$ cat src/rtl/cpu_pkg.sv
// -----------------------------------------------------------------------------
// cpu_pkg
// Shared constants and types for the CPU front end.
//   CPU_A_W      : default ROM address / PC width
//   CPU_D_W      : default instruction word width
//   CPU_RESET_PC : PC value loaded on reset
//   fetch_entry_t: one instruction-buffer entry {pc, word}
// -----------------------------------------------------------------------------
package cpu_pkg;

    localparam int CPU_A_W      = 4;
    localparam int CPU_D_W      = 18;
    localparam int CPU_RESET_PC = 0;

    typedef struct packed {
        logic [CPU_A_W-1:0] pc;
        logic [CPU_D_W-1:0] word;
    } fetch_entry_t;

endpackage

$ cat src/rtl/fetch_fifo.sv
// -----------------------------------------------------------------------------
// fetch_fifo
// Small synchronous FIFO holding fetched instructions. The head entry is
// readable combinationally so that a push becomes visible one cycle later.
// Ports:
//   clk, rst_n   : clock, asynchronous active-low reset
//   i_push       : write i_wr_data at the tail
//   i_pop        : drop the head entry
//   i_flush      : empty the FIFO (overrides push/pop)
//   i_wr_data    : entry to push
//   o_rd_data    : head entry, zero when empty
//   o_count      : number of valid entries (0..DEPTH)
// -----------------------------------------------------------------------------
module fetch_fifo #(
    parameter int W     = 22,
    parameter int DEPTH = 2
) (
    input  logic                     clk,
    input  logic                     rst_n,
    input  logic                     i_push,
    input  logic                     i_pop,
    input  logic                     i_flush,
    input  logic [W-1:0]             i_wr_data,
    output logic [W-1:0]             o_rd_data,
    output logic [$clog2(DEPTH):0]   o_count
);

    localparam int PW = $clog2(DEPTH);
    localparam int CW = PW + 1;

    logic [W-1:0]  r_mem [DEPTH];
    logic [PW-1:0] r_wr_ptr;
    logic [PW-1:0] r_rd_ptr;
    logic [CW-1:0] r_count;

    logic w_empty;
    logic w_full;
    logic w_do_pop;
    logic w_do_push;

    assign w_empty   = (r_count == '0);
    assign w_full    = (r_count == CW'(DEPTH));
    // Ignore illegal requests; a push into a full FIFO is fine if the head leaves.
    assign w_do_pop  = i_pop & ~w_empty;
    assign w_do_push = i_push & (~w_full | w_do_pop);

    always_ff @(posedge clk or negedge rst_n) begin
        if (!rst_n) begin
            for (int i = 0; i < DEPTH; i++) begin
                r_mem[i] <= '0;
            end
            r_wr_ptr <= '0;
            r_rd_ptr <= '0;
            r_count  <= '0;
        end else if (i_flush) begin
            r_wr_ptr <= '0;
            r_rd_ptr <= '0;
            r_count  <= '0;
        end else begin
            if (w_do_push) begin
                r_mem[r_wr_ptr] <= i_wr_data;
                r_wr_ptr        <= r_wr_ptr + 1'b1;
            end
            if (w_do_pop) begin
                r_rd_ptr <= r_rd_ptr + 1'b1;
            end
            case ({w_do_push, w_do_pop})
                2'b10:   r_count <= r_count + 1'b1;
                2'b01:   r_count <= r_count - 1'b1;
                default: r_count <= r_count;
            endcase
        end
    end

    assign o_rd_data = w_empty ? '0 : r_mem[r_rd_ptr];
    assign o_count   = r_count;

endmodule

$ cat src/rtl/instr_fetch.sv
// -----------------------------------------------------------------------------
// instr_fetch
// Fetch stage in front of the program ROM. Owns the PC, reads the ROM with
// zero-latency combinational data, and buffers {pc, word} entries for decode
// behind a valid/ready handshake. A redirect flushes the buffer and reloads PC.
// Optional feature macro: INSTR_FETCH_PERF_EN adds stall_cnt, a saturating
// count of cycles where fetch was wanted but the buffer blocked it.
// Ports:
//   clk, rst_n          : clock, asynchronous active-low reset
//   fetch_en            : allow new ROM reads
//   rom_addr/rom_data   : ROM address (= PC) and combinational read data
//   rom_cs/rom_oe       : ROM strobes, high in issue cycles
//   rom_we              : tied low
//   redirect_valid/_pc  : branch redirect request and target
//   instr_valid/_ready  : handshake towards decode
//   instr_data/instr_pc : head instruction word and its address (0 if empty)
//   stall_cnt           : (INSTR_FETCH_PERF_EN only) backpressure cycle count
// -----------------------------------------------------------------------------
module instr_fetch
    import cpu_pkg::*;
#(
    parameter int A_W      = CPU_A_W,
    parameter int D_W      = CPU_D_W,
    parameter int DEPTH    = 2,
    parameter int RESET_PC = CPU_RESET_PC
) (
    input  logic           clk,
    input  logic           rst_n,
    input  logic           fetch_en,
    output logic [A_W-1:0] rom_addr,
    input  logic [D_W-1:0] rom_data,
    output logic           rom_cs,
    output logic           rom_oe,
    output logic           rom_we,
    input  logic           redirect_valid,
    input  logic [A_W-1:0] redirect_pc,
    output logic           instr_valid,
    input  logic           instr_ready,
    output logic [D_W-1:0] instr_data,
`ifdef INSTR_FETCH_PERF_EN
    output logic [15:0]    stall_cnt,
`endif
    output logic [A_W-1:0] instr_pc
);

    localparam int CW = $clog2(DEPTH) + 1;

    logic [A_W-1:0]     r_pc;
    logic [CW-1:0]      w_count;
    logic [A_W+D_W-1:0] w_head;
    logic               w_full;
    logic               w_pop;
    logic               w_issue;

    assign w_full      = (w_count == CW'(DEPTH));
    assign instr_valid = (w_count != '0);
    assign w_pop       = instr_valid & instr_ready;
    // rst_n gates the strobes so they fall the instant reset asserts.
    assign w_issue     = rst_n & fetch_en & ~redirect_valid & (~w_full | w_pop);

    assign rom_addr = r_pc;
    assign rom_cs   = w_issue;
    assign rom_oe   = w_issue;
    assign rom_we   = 1'b0;

    always_ff @(posedge clk or negedge rst_n) begin
        if (!rst_n) begin
            r_pc <= A_W'(RESET_PC);
        end else if (redirect_valid) begin
            r_pc <= redirect_pc;
        end else if (w_issue) begin
            r_pc <= r_pc + 1'b1;
        end
    end

    fetch_fifo #(
        .W     (A_W + D_W),
        .DEPTH (DEPTH)
    ) u_fifo (
        .clk       (clk),
        .rst_n     (rst_n),
        .i_push    (w_issue),
        .i_pop     (w_pop),
        .i_flush   (redirect_valid),
        .i_wr_data ({r_pc, rom_data}),
        .o_rd_data (w_head),
        .o_count   (w_count)
    );

    // The FIFO already returns zero when empty.
    assign instr_pc   = w_head[A_W+D_W-1:D_W];
    assign instr_data = w_head[D_W-1:0];

`ifdef INSTR_FETCH_PERF_EN
    logic [15:0] r_stall_cnt;

    always_ff @(posedge clk or negedge rst_n) begin
        if (!rst_n) begin
            r_stall_cnt <= '0;
        end else if (fetch_en && !redirect_valid && !w_issue && r_stall_cnt != 16'hFFFF) begin
            r_stall_cnt <= r_stall_cnt + 16'd1;
        end
    end

    assign stall_cnt = r_stall_cnt;
`endif

endmodule

$ cat config.mk
export PLATFORM = ihp-sg13g2
export DESIGN_NAME = instr_fetch
export DESIGN_NICKNAME = d
export VERILOG_FILES = /design/src/rtl/cpu_pkg.sv /design/src/rtl/fetch_fifo.sv /design/src/rtl/instr_fetch.sv
export SDC_FILE = /design/constraint.sdc
export NUM_CORES = 1
export LEC_CHECK = 0
export ABC_AREA = 1
export BUFFER_PORTS_ARGS = -buffer_cell sg13g2_buf_2
export CORE_ASPECT_RATIO = 1.5
export CORE_MARGIN = 20
export CORE_UTILIZATION = 30
export CTS_CLUSTER_SIZE = 6
export DETAILED_ROUTE_END_ITERATION = 16
export PLACE_DENSITY = 0.49
export SETUP_SLACK_MARGIN = 0.1
export SYNTH_ARGS = -nofsm -noshare
export SYNTH_HDL_FRONTEND = slang
export SYNTH_SLANG_ARGS = --single-unit
$ cat constraint.sdc
create_clock -name clk -period 1.5 [get_ports clk]
set_clock_uncertainty 0.2 [all_clocks]
set_input_delay 0.075 -clock clk [delete_from_list [all_inputs] [get_ports clk]]
set_output_delay 0.075 -clock clk [all_outputs]
set_load 0.1 [all_outputs]
# Word level (Yosys, flattened, before mapping)
# Cells that the tools add are included.
# totals
word_cells	53
output_inout_bits	30
in_bits	27
reg_bits	52
# classes
mux	15
addsub	5
bitwise	13
order_cmp	3
eq_ne	3
reduce_logical	8
# op_table
operator	n
$mux W22	5
$bwmux W44	1
$demux W22 S1	1
$mux W4	2
$reduce_bool A2 Y1	4
$and A1 B1 Y1	6
$add A4 B1 Y4 const B	1
$eq A2 B2 Y1 const B	2
$ge A2 B2 Y1 const B	2
$mux W1	4
$not A1 Y2	2
$pmux W2 S2	1
$not A1 Y1	3
$reduce_bool A3 Y1	1
$add A1 B1 Y1 const B	2
$add A2 B1 Y2 const B	1
$eq A2 B1 Y1 const B	1
$logic_not A2 Y1	1
$lt A2 B1 Y1 const B	1
$mux W2	1
$or A1 B1 Y1	2
$reduce_and A2 Y1	1
$sub A2 B1 Y2 const B	1
$logic_and A1 B1 Y1	1

# Longest topological paths before layout
# Gate-level depths: netlist of the first run.
# logic_depth
word_depth	8
mapped_depth	9
depth_no_buf	7

# Modules after synthesis
# From an unflattened synthesis of the first run, not the netlist that was laid out.
# hier_totals
cells_unflattened	321
area_unflattened_um2	4813.6
# modules_own_cells
module	area_per_inst_um2	cells_each	instances	seq_area_each_um2
fetch_fifo	4263.8	273	1	2351.5
instr_fetch	549.8	48	1	196.0

# Worst setup path before layout of the first run
# OpenSTA, ideal clock, no wires.
# synth_timing
kind	reg-to-output
startpoint	register u_fifo.r_count[0] (netlist: u_fifo.o_count[0])
endpoint	output instr_data[12]
n_path_buf	1
slack_ps	-297
stages_incl_launch_ff	6
arrival_ps	1522
cell_sequence	dfrbpq_1 nor2_1 inv_1 buf_1 o21ai_1 a21oi_1
# synth_between
elab_chain_cells	2
# synth_rtl
item	line	rtl
start: declaration	fetch_fifo.sv:34	logic [CW-1:0] r_count;
start signal: assignment	fetch_fifo.sv:68	2'b10: r_count <= r_count + 1'b1;
start signal: assignment	fetch_fifo.sv:69	2'b01: r_count <= r_count - 1'b1;
start signal: assignment	fetch_fifo.sv:70	default: r_count <= r_count;
$logic_not A2 Y1	fetch_fifo.sv:41	assign w_empty = (r_count == '0);
$mux W22	fetch_fifo.sv:75	assign o_rd_data = w_empty ? '0 : r_mem[r_rd_ptr];
end: declaration	instr_fetch.sv:39	output logic [D_W-1:0] instr_data,
# No other way between the ends.

# Worst setup path after layout of the first run
# layout_timing
startpoint	register u_fifo.r_count[0] (netlist: u_fifo.o_count[0])
endpoint	output instr_data[16]
# Same word-level chain as after synthesis.

==> impl_metrics.csv, run 1 <==
group,metric,value,unit
sta,period_share,87.9,%
yosys,syn-num-nets,329,
grt,grt_pass1_wl,15200,um
hold_path,whs_path_depth,3,
yosys,syn_inst,302,
sta,max_slew.worst_pin.slew,222,ps
clock_tree,cts_buffer_depth,2,
drt,drtAntennaViolNets,0,
yosys,ys_seq_elements,52,
power,p_per_area,829,nW/um^2
clock_tree,clock-sinks,52,
power,sw_frac_of_total,32.5,%
layout,syn_to_final_growth,41.3,%
place,routabilityCongestion,0.497,
setup_path,r2r_slack,300,ps
drt,metal3_length,3920,um
floorplan,io_pins,57,
sta,maxSlewViolCount,0,
drt,metal2_length,5690,um
setup_path,crit_arrival,1040,ps
clock_tree,htreeDepth,3,
layout,drive_gt1_share,33.7,%
clock_tree,cts_tree,"built",
setup_path,path_delay_family,"buffers and inverters",
power,clkPwrFrac,14.0,%
setup_path,cpMaxStageDelayCell,"buf_2",
setup_path,slowest_delay,230,ps
floorplan,die_w,143,um
setup_path,crit_fanout,8,
hold_path,hold_start,"instr_ready",
layout,post-route-util,43.5,%
yosys,synth_seq_area_share,53.3,%
sta,hold_viol_final,0,
flow_run,cap_violations,0,
setup_path,cp-end-kind,"output port",
grt,grt_usage,5.02,%
drt,drt_iter0_markers,57,
power,leakage,0.603,uW
layout,layout_common_cells,"inv_1, o21ai_1, dfrbpq_1",
sta,finalSetupTns,0,ps
floorplan,start_util,30.8,%
sta,drv_fanout,0,
setup_path,r2r-start,"u_fifo.o_count[0]",
power,pwr-share-comb,41.4,%
layout,nets,443,
clock_tree,cts_buffers,9,
drt,routedWlPerCell,23.1,um
floorplan,dieArea,27800,um^2
yosys,synth_cell_types,20,
setup_path,cp.required,1220,ps
power,p_switching,1820,uW
yosys,synth_area,4780,um^2
hold_path,hold_class,"input port to flip-flop",
sta,fmax,759,MHz
floorplan,taps,0,
layout,seq_area,2550,um^2
sta,hold_slack,18.7,ps
grt,grt_pass1_vias,2362,
drt,first_pass_iters,4,
outcome,status,"finished, final reports clean",
clock_tree,cts_setup_buffers,0,
drt,drc_errors,0,
layout,multiInputGateArea,1730,um^2
setup_path,cp.buffers_inverters,3,
clock_tree,clk_latency,180,ps
layout,final_area,6760,um^2
layout,antenna_cells,0,
setup_path,cp-start-kind,"flip-flop",
yosys,syn_avg_cell_area,15.8,um^2
power,p_seq_share,44.6,%
setup_path,crit_top_cell,"buf_2",
floorplan,die_h,195,um
layout,layout_commonest_cell,"inv_1",
floorplan,core_area,15500,um^2
sta,rsz0062_at_grt,"true",
yosys,yosys_warnings,1,
floorplan,rows,40,
drt,wl,9650,um
setup_path,r2r_end,"u_fifo.r_mem[8]",
drt,dr_total_vias,2197,
place,place_area,6010,um^2
place,hpwlAfterDp,7630,um
setup_path,r2r_cells,8,
sta,setup_viol,0,
hold_path,hold_end,"u_fifo.r_rd_ptr",
drt,dr_wl_metal4,42,um
power,p_int,3780,uW
drt,via_per_inst,5.26,
sta,final.min_clock_period,1320,ps
clock_tree,cts_root_buffer,"buf_8",
grt,antenna_found_initial,0,
sta,relSlewSlack,91.2,%
grt,grt_max_degree,9,
grt,grt_overflow_total,0,
drt,top_layer,"Metal4",
setup_path,critical_path_class,"flip-flop to output port",
power,vdd_drop_max,6.65,mV
layout,num-fill-cells,961,
clock_tree,path_clk_slew,30,ps
place,portBuffers,55,
setup_path,crit_chain,"nor2_2 > inv_1 > buf_2 > o21ai_1 > a21oi_2 > buf_2",
==> worst reg2reg max path: stages (launching register included) <==
cell and delay [ps]:
dfrbpq_2 210, nor3_2 50, nor2_2 110, inv_2 50
nor2_2 70, buf_4 120, buf_2 140, nand2_2 60
o21ai_1 50
==> area by class of cell <==
type                            instances  area share, %
Multi-Input combinational cell        178           25.7
Sequential cell                        52           37.8
Clock inverter                          4          0.322
Inverter                               53           4.54
Tie cell                                1          0.107
Timing Repair Buffer                  121           28.4
Clock buffer                            9           3.14
==> kinds of logic after synthesis <==
| group | synth area share, % |
|---|---|
| flops | 53.3 |
| other cells | 0.152 |
| buf+inv | 13.4 |
| simple gates | 14.5 |
| compound gates | 18.6 |
==> state kept, by name, indices dropped and copies added (netlist names) <==
name             cells
rom_addr             4
u_fifo.r_wr_ptr      1
u_fifo.o_count       2
u_fifo.r_rd_ptr      1
u_fifo.r_mem        44
==> stage by stage <==
step / total power [uW] / worst slack, ps / cells
6_report: 5600 / 182 / 418
2_1_floorplan: 3810 / 84.5 / 302
3_5_place_dp: 4760 / 171 / 378
3_3_place_gp: 4760 / 199 / 378
5_1_grt: 5840 / 92.8 / 418
4_1_cts: 5630 / 114 / 418
==> routing by layer <==
| metal | up-vias | global-route usage (%) |
|---|---|---|
| Metal5 | - | 0 |
| Metal3 | 8 | 7.18 |
| Metal2 | 952 | 13.5 |
| Metal4 | 0 | 0 |
| Metal1 | 1237 | - |
==> worst max path at each step <==
| stage | cells after the start | endpoint | from |
|---|---|---|---|
| 2_1_floorplan | 9 | u_fifo.r_mem[21] | u_fifo.o_count[1] |
| 3_3_place_gp | 10 | u_fifo.r_mem[14] | redirect_valid |
| 3_5_place_dp | 10 | u_fifo.r_mem[8] | redirect_valid |
| 4_1_cts | 6 | instr_data[1] | u_fifo.o_count[0] |
| 5_1_grt | 6 | instr_data[0] | u_fifo.o_count[0] |
| 6_report | 6 | instr_data[16] | u_fifo.o_count[0] |
==> what timing repair did <==
item                                    CTS  global route
endpoints found under the setup margin   11            17
hold endpoints to repair                 43             0
hold buffers                             27             0
resized for setup                         6             8
==> synthesized netlist by cell type (all sizes together) <==
| cell | count | area, um^2 |
|---|---|---|
| a22oi | 1 | 10.8 |
| buf | 18 | 337 |
| nand2 | 36 | 330 |
| inv | 53 | 303 |
| tielo | 1 | 7.26 |
| o21ai | 50 | 454 |
| a21oi | 47 | 426 |
| nor3 | 1 | 9.07 |
| and2 | 1 | 9.07 |
| nor2b | 1 | 9.07 |
| nand2b | 1 | 9.07 |
| dfrbpq | 52 | 2550 |
| nor2 | 29 | 229 |
| nand3 | 11 | 99.8 |
==> power groups by stage <==
stage               Clock (uW)  Sequential (uW)  Combinational, uW
floorplan                    0             2530               1290
global placement             0             2510               2250
detailed placement           0             2520               2240
CTS                        813             2500               2320
global route               865             2530               2450
finish                     783             2500               2320
Power figures use the tool's default switching activity.
==> run 2: changes to the inputs <==
Settings changed: GPL_TIMING_DRIVEN set to 0.
==> run 2 against run 1 <==
Compared with the run above:
- worst hold slack got worse by 4.5 ps
- core utilization rose by 0.70 points
- worst setup slack got worse by 3.7 ps
- via count rose by 5.4%
- sequential cell count did not move
- sequential share of layout area fell by 0.60 points
- combinational power fell by 12%
- global-route usage rose by 0.42 points
- critical path depth did not move
- clock power rose by 6.1%
- critical path type unchanged
==> impl_metrics.csv, run 2 (synthesis results as in run 1) <==
group,metric,value,unit
outcome,status,"finished, final reports clean",
clock_tree,cts_tree,"built",
place,pre_cts_ws,-687,ps
drt,via_per_inst,5.37,
floorplan,taps,0,
sta,hold_viol_final,0,
setup_path,r2r-start,"u_fifo.o_count[0]",
setup_path,crit_fanout,8,
clock_tree,cts_buffers,9,
sta,maxSlewViolCount,0,
sta,rsz0062_at_grt,"true",
clock_tree,cts_buffer_depth,2,
hold_path,hold_class,"input port to flip-flop",
grt,grt_overflow_total,0,
layout,nets,453,
setup_path,endpoint,"instr_data[12]",
drt,dr_total_vias,2315,
drt,metal3_length,4090,um
sta,finalSetupTns,0,ps
grt,grt_pass1_wl,16600,um
setup_path,critical_path_class,"flip-flop to output port",
setup_path,cp-start-kind,"flip-flop",
grt,grt_pass1_vias,2452,
layout,layout_common_cells,"inv_1, o21ai_1, dfrbpq_1",
sta,drv_fanout,0,
floorplan,dieArea,27800,um^2
drt,wl,10700,um
floorplan,start_util,30.8,%
clock_tree,clk_latency,180,ps
drt,top_layer,"Metal4",
floorplan,io_pins,57,
clock_tree,cts_root_buffer,"buf_8",
drt,metal2_length,6370,um
grt,grt_usage,5.44,%
drt,drt_iter0_markers,64,
setup_path,r2r_end,"rom_addr[0]",
drt,drc_errors,0,
drt,routedWlPerCell,24.8,um
place,portBuffers,55,
layout,syn_to_final_growth,43.6,%
power,p_per_area,783,nW/um^2
sta,fmax,757,MHz
sta,setup_slack,178,ps
place,dp_cells,381,
setup_path,cp-end-kind,"output port",
power,totalPowerFinal,5380,uW
layout,regMostFlops,"u_fifo.r_mem",
setup_path,cp.required,1220,ps
setup_path,crit_start,"u_fifo.r_rd_ptr",
place,hpwlAfterDp,8060,um
grt,grt_max_degree,9,
clock_tree,htreeDepth,3,
floorplan,core_area,15500,um^2
layout,drive_gt1_share,36.0,%
setup_path,r2r_cells,6,
setup_path,r2r_slack,200,ps
drt,dr_wl_metal4,210,um
sta,final.min_clock_period,1320,ps
layout,largest_register_ffs,44,
drt,first_pass_iters,4,
floorplan,die_h,195,um
floorplan,rows,40,
clock_tree,clock-sinks,52,
layout,finalNonFillerCells,431,
sta,setup_viol,0,
power,vdd_drop_max,5.16,mV
flow_run,cap_violations,0,
layout,layout_commonest_cell,"inv_1",
sta,hold_slack,14.3,ps
floorplan,die_w,143,um
sta,max_slew.worst_pin.slew,244,ps
layout,antenna_cells,0,
clock_tree,path_clk_slew,30,ps
setup_path,crit_arrival,1050,ps
grt,antenna_found_initial,0,
power,leakage,0.598,uW
sta,period_share,88.1,%
drt,drtAntennaViolNets,0,
place,routabilityCongestion,0.494,
sta,relSlewSlack,90.3,%
## run 2: cell count changes in the layout (fill, tap and decap cells not counted), sizes merged
cell         delta
buf            +12
dlygate4sd3     +1
## run 2: per-layer routing
| metal | vias to the layer above | track usage (%) |
|---|---|---|
| Metal1 | 1263 | - |
| Metal2 | 1022 | 14.8 |
| Metal3 | 30 | 7.62 |
| Metal4 | 0 | 0 |
| Metal5 | - | 0 |
## run 2: final cells by class
type / count / area [um^2]
buffer: 18 / 415
clock buffer: 12 / 234
clock inverter: 4 / 21.8
fill: 961 / 8670
inverter: 53 / 308
multi-input combinational: 178 / 1730
sequential: 52 / 2550
tie: 1 / 7.26
timing repair buffer: 113 / 1600
## run 2: repair_timing
item | CTS | global route
pin swaps | 2 | 1
gates resized for setup | 56 | 26
endpoints found under the setup margin | 71 | 58
setup buffers | 2 | 4
hold buffers | 27 | 1
hold endpoints to repair | 43 | 3
## run 2: worst min path at each step
| stage | from | to | slack, ps | depth (start not counted) |
|---|---|---|---|---|
| 2_1_floorplan | rst_n | rom_addr[0] | -30 | 0 |
| 3_3_place_gp | rom_data[3] | u_fifo.r_mem[3] | 50 | 3 |
| 3_5_place_dp | rom_data[3] | u_fifo.r_mem[3] | 50 | 3 |
| 4_1_cts | rst_n | u_fifo.r_mem[43] | 2 | 2 |
| 5_1_grt | redirect_valid | rom_addr[1] | 20 | 3 |
| 6_report | redirect_valid | rom_addr[1] | 10 | 3 |
## run 2: power by group
part / internal (uW) / switching, uW
clock network: 472 / 358
logic: 719 / 1330
registers: 2380 / 118
total: 3570 / 1810
## run 2: stage by stage
step / area [um^2] / utilization, %
floorplan: 4970 / -
global placement: 5470 / 35.2
detailed placement: 5640 / 36.3
CTS: 6630 / 42.7
global route: 6860 / 44.2
finish: 6860 / 44.2
## run 2: critical path: stages (launching register included)
cell,delay (ps)
dfrbpq_1,200
inv_2,90
buf_1,130
buf_4,140
o21ai_1,90
a21oi_2,100
buf_8,130
==> run 3: changes to the inputs <==
Settings changed: CORE_MARGIN 20 to 24.
Clock period 1.5 ns to 1.6 ns, I/O delays scaled along.
==> run 3 against run 2 <==
Compared with the run above:
- final cell count fell by 1.4%
- critical path type is now input port to flip-flop
- die area rose by 9.9%
- sequential share of layout area rose by 1.8 points
- largest power group unchanged
- largest cell class unchanged
- clock power fell by 9.6%
==> impl_metrics.csv, run 3 (synthesis results as in run 1) <==
group,metric,value,unit
outcome,status,"finished, final reports clean",
setup_path,cp-end-kind,"flip-flop",
grt,grt_pass1_wl,16800,um
drt,via_per_inst,5.36,
sta,drv_fanout,0,
sta,setup_viol,0,
layout,largest_register_ffs,44,
power,p_seq_share,47.8,%
sta,hold_viol_final,0,
setup_path,crit_arrival,1300,ps
sta,period_share,90.2,%
floorplan,taps,0,
place,dp_cells,382,
drt,drtAntennaViolNets,0,
floorplan,die_h,203,um
power,sw_frac_of_total,33.9,%
setup_path,crit_fanout,8,
floorplan,dieArea,30600,um^2
drt,routedWlPerCell,25.8,um
layout,layout_common_cells,"inv_1, dfrbpq_1, o21ai_1",
clock_tree,cts_buffer_depth,2,
floorplan,die_w,151,um
clock_tree,cts_tree,"built",
grt,grt_pass1_vias,2473,
sta,hold_slack,25.2,ps
layout,syn_to_final_growth,36.6,%
clock_tree,path_clk_slew,30,ps
power,clkPwrFrac,15.3,%
drt,wl,11000,um
grt,grt_max_degree,9,
drt,first_pass_iters,4,
grt,grt_overflow_total,0,
power,totalPowerFinal,4890,uW
flow_run,cap_violations,0,
grt,grt_usage,5.08,%
layout,finalNonFillerCells,425,
sta,max_slew.worst_pin.slew,259,ps
clock_tree,cts_buffers,9,
grt,antenna_found_initial,0,
floorplan,start_util,30.8,%
floorplan,io_pins,57,
setup_path,cp-start-kind,"input port",
layout,antenna_cells,0,
sta,relSlewSlack,89.7,%
power,p_switching,1660,uW
floorplan,core_area,15500,um^2
layout,nets,450,
power,p_int,3230,uW
drt,dr_total_vias,2277,
hold_path,hold_class,"input port to async pin",
power,vdd_drop_max,6.64,mV
setup_path,critical_path_class,"input port to flip-flop",
sta,rsz0062_at_grt,"true",
power,p_per_area,749,nW/um^2
power,leakage,0.607,uW
layout,num-fill-cells,1008,
layout,regMostFlops,"u_fifo.r_mem",
sta,final.min_clock_period,1440,ps
place,routabilityCongestion,0.500,
place,hpwlAfterDp,8520,um
floorplan,rows,40,
layout,layout_commonest_cell,"inv_1",
power,pwr-share-comb,36.9,%
place,portBuffers,55,
setup_path,cp.required,1460,ps
sta,fmax,693,MHz
drt,drt_iter0_markers,109,
sta,maxSlewViolCount,0,
layout,final_area,6530,um^2
drt,drc_errors,0,
clock_tree,htreeDepth,3,
clock_tree,clk_latency,180,ps
clock_tree,clock-sinks,52,
place,place_area,5510,um^2
layout,drive_gt1_share,31.5,%
clock_tree,cts_root_buffer,"buf_8",
[run 3: cell type report]
type | instances | area (um^2) | area share [%]
inverters | 53 | 307 | 4.70
tie cells | 1 | 7.26 | 0.111
repair buffers | 110 | 1440 | 22.0
flip-flops and latches | 52 | 2550 | 39.0
multi-input cells | 178 | 1660 | 25.4
plain buffers | 18 | 341 | 5.22
clock inverters | 4 | 21.8 | 0.333
clock buffers | 9 | 212 | 3.25
[run 3: what timing repair did]
| action | 4_1_cts | 5_1_grt |
|---|---|---|
| endpoints found under the setup margin | 61 | 38 |
| resized for setup | 35 | 27 |
| setup buffers | 2 | 0 |
| hold buffers | 29 | 0 |
| pin swaps | 2 | 0 |
| endpoints found under the hold margin | 46 | 0 |
[run 3: worst max-delay path: stages]
cell and delay, ps:
buf_2 70, buf_2 90, buf_4 120, nand3_1 130, nor2_2 100, buf_4 140, nand2_1 60, o21ai_1 40
a21oi_1 80, dlygate4sd3_1 390
[run 3: per-stage QoR]
| stage | setup TNS [ps] | setup slack [ps] | utilization [%] |
|---|---|---|---|
| final | 0 | 157 | 42.0 |
| after global routing | 0 | 92.2 | 42.0 |
| after CTS | 0 | 101 | 41.0 |
| after detailed placement | -23130 | -652 | 35.5 |
| after global placement | -21010 | -429 | 34.3 |
| after floorplan | 0 | 125 | - |
[run 3: power groups by stage]
stage          combinational, uW  sequential, uW  clock, uW
6_report                    1810            2340        751
5_1_grt                     1930            2360        820
4_1_cts                     1690            2330        774
3_5_place_dp                1560            2350          0
3_3_place_gp                1530            2350          0
2_1_floorplan               1170            2370          0
[run 3: metal layers]
metal / wire [um] / up-vias / GRT usage [%] / share of wire [%]
Metal1: - / 1250 / - / -
Metal2: 6480 / 1013 / 13.2 / 59
Metal3: 4460 / 14 / 7.66 / 41
Metal4: 29 / 0 / 0 / 0.26
Metal5: 0 / - / 0 / 0
[run 3: final timing paths]
| check | start | end | slack [ps] | cells past startpoint |
|---|---|---|---|---|
| min in group clk | instr_ready | u_fifo.r_rd_ptr | 30 | 3 |
| min reg2reg | u_fifo.r_mem[31] | u_fifo.r_mem[31] | 90 | 2 |
| max reg2reg | u_fifo.o_count[0] | rom_addr[1] | 180 | 7 |
| max in group asynchronous | rst_n | u_fifo.r_mem[11] | 590 | 4 |
| max | rst_n | rom_addr[1] | 160 | 10 |
| min | rst_n | u_fifo.r_mem[9] | 30 | 2 |
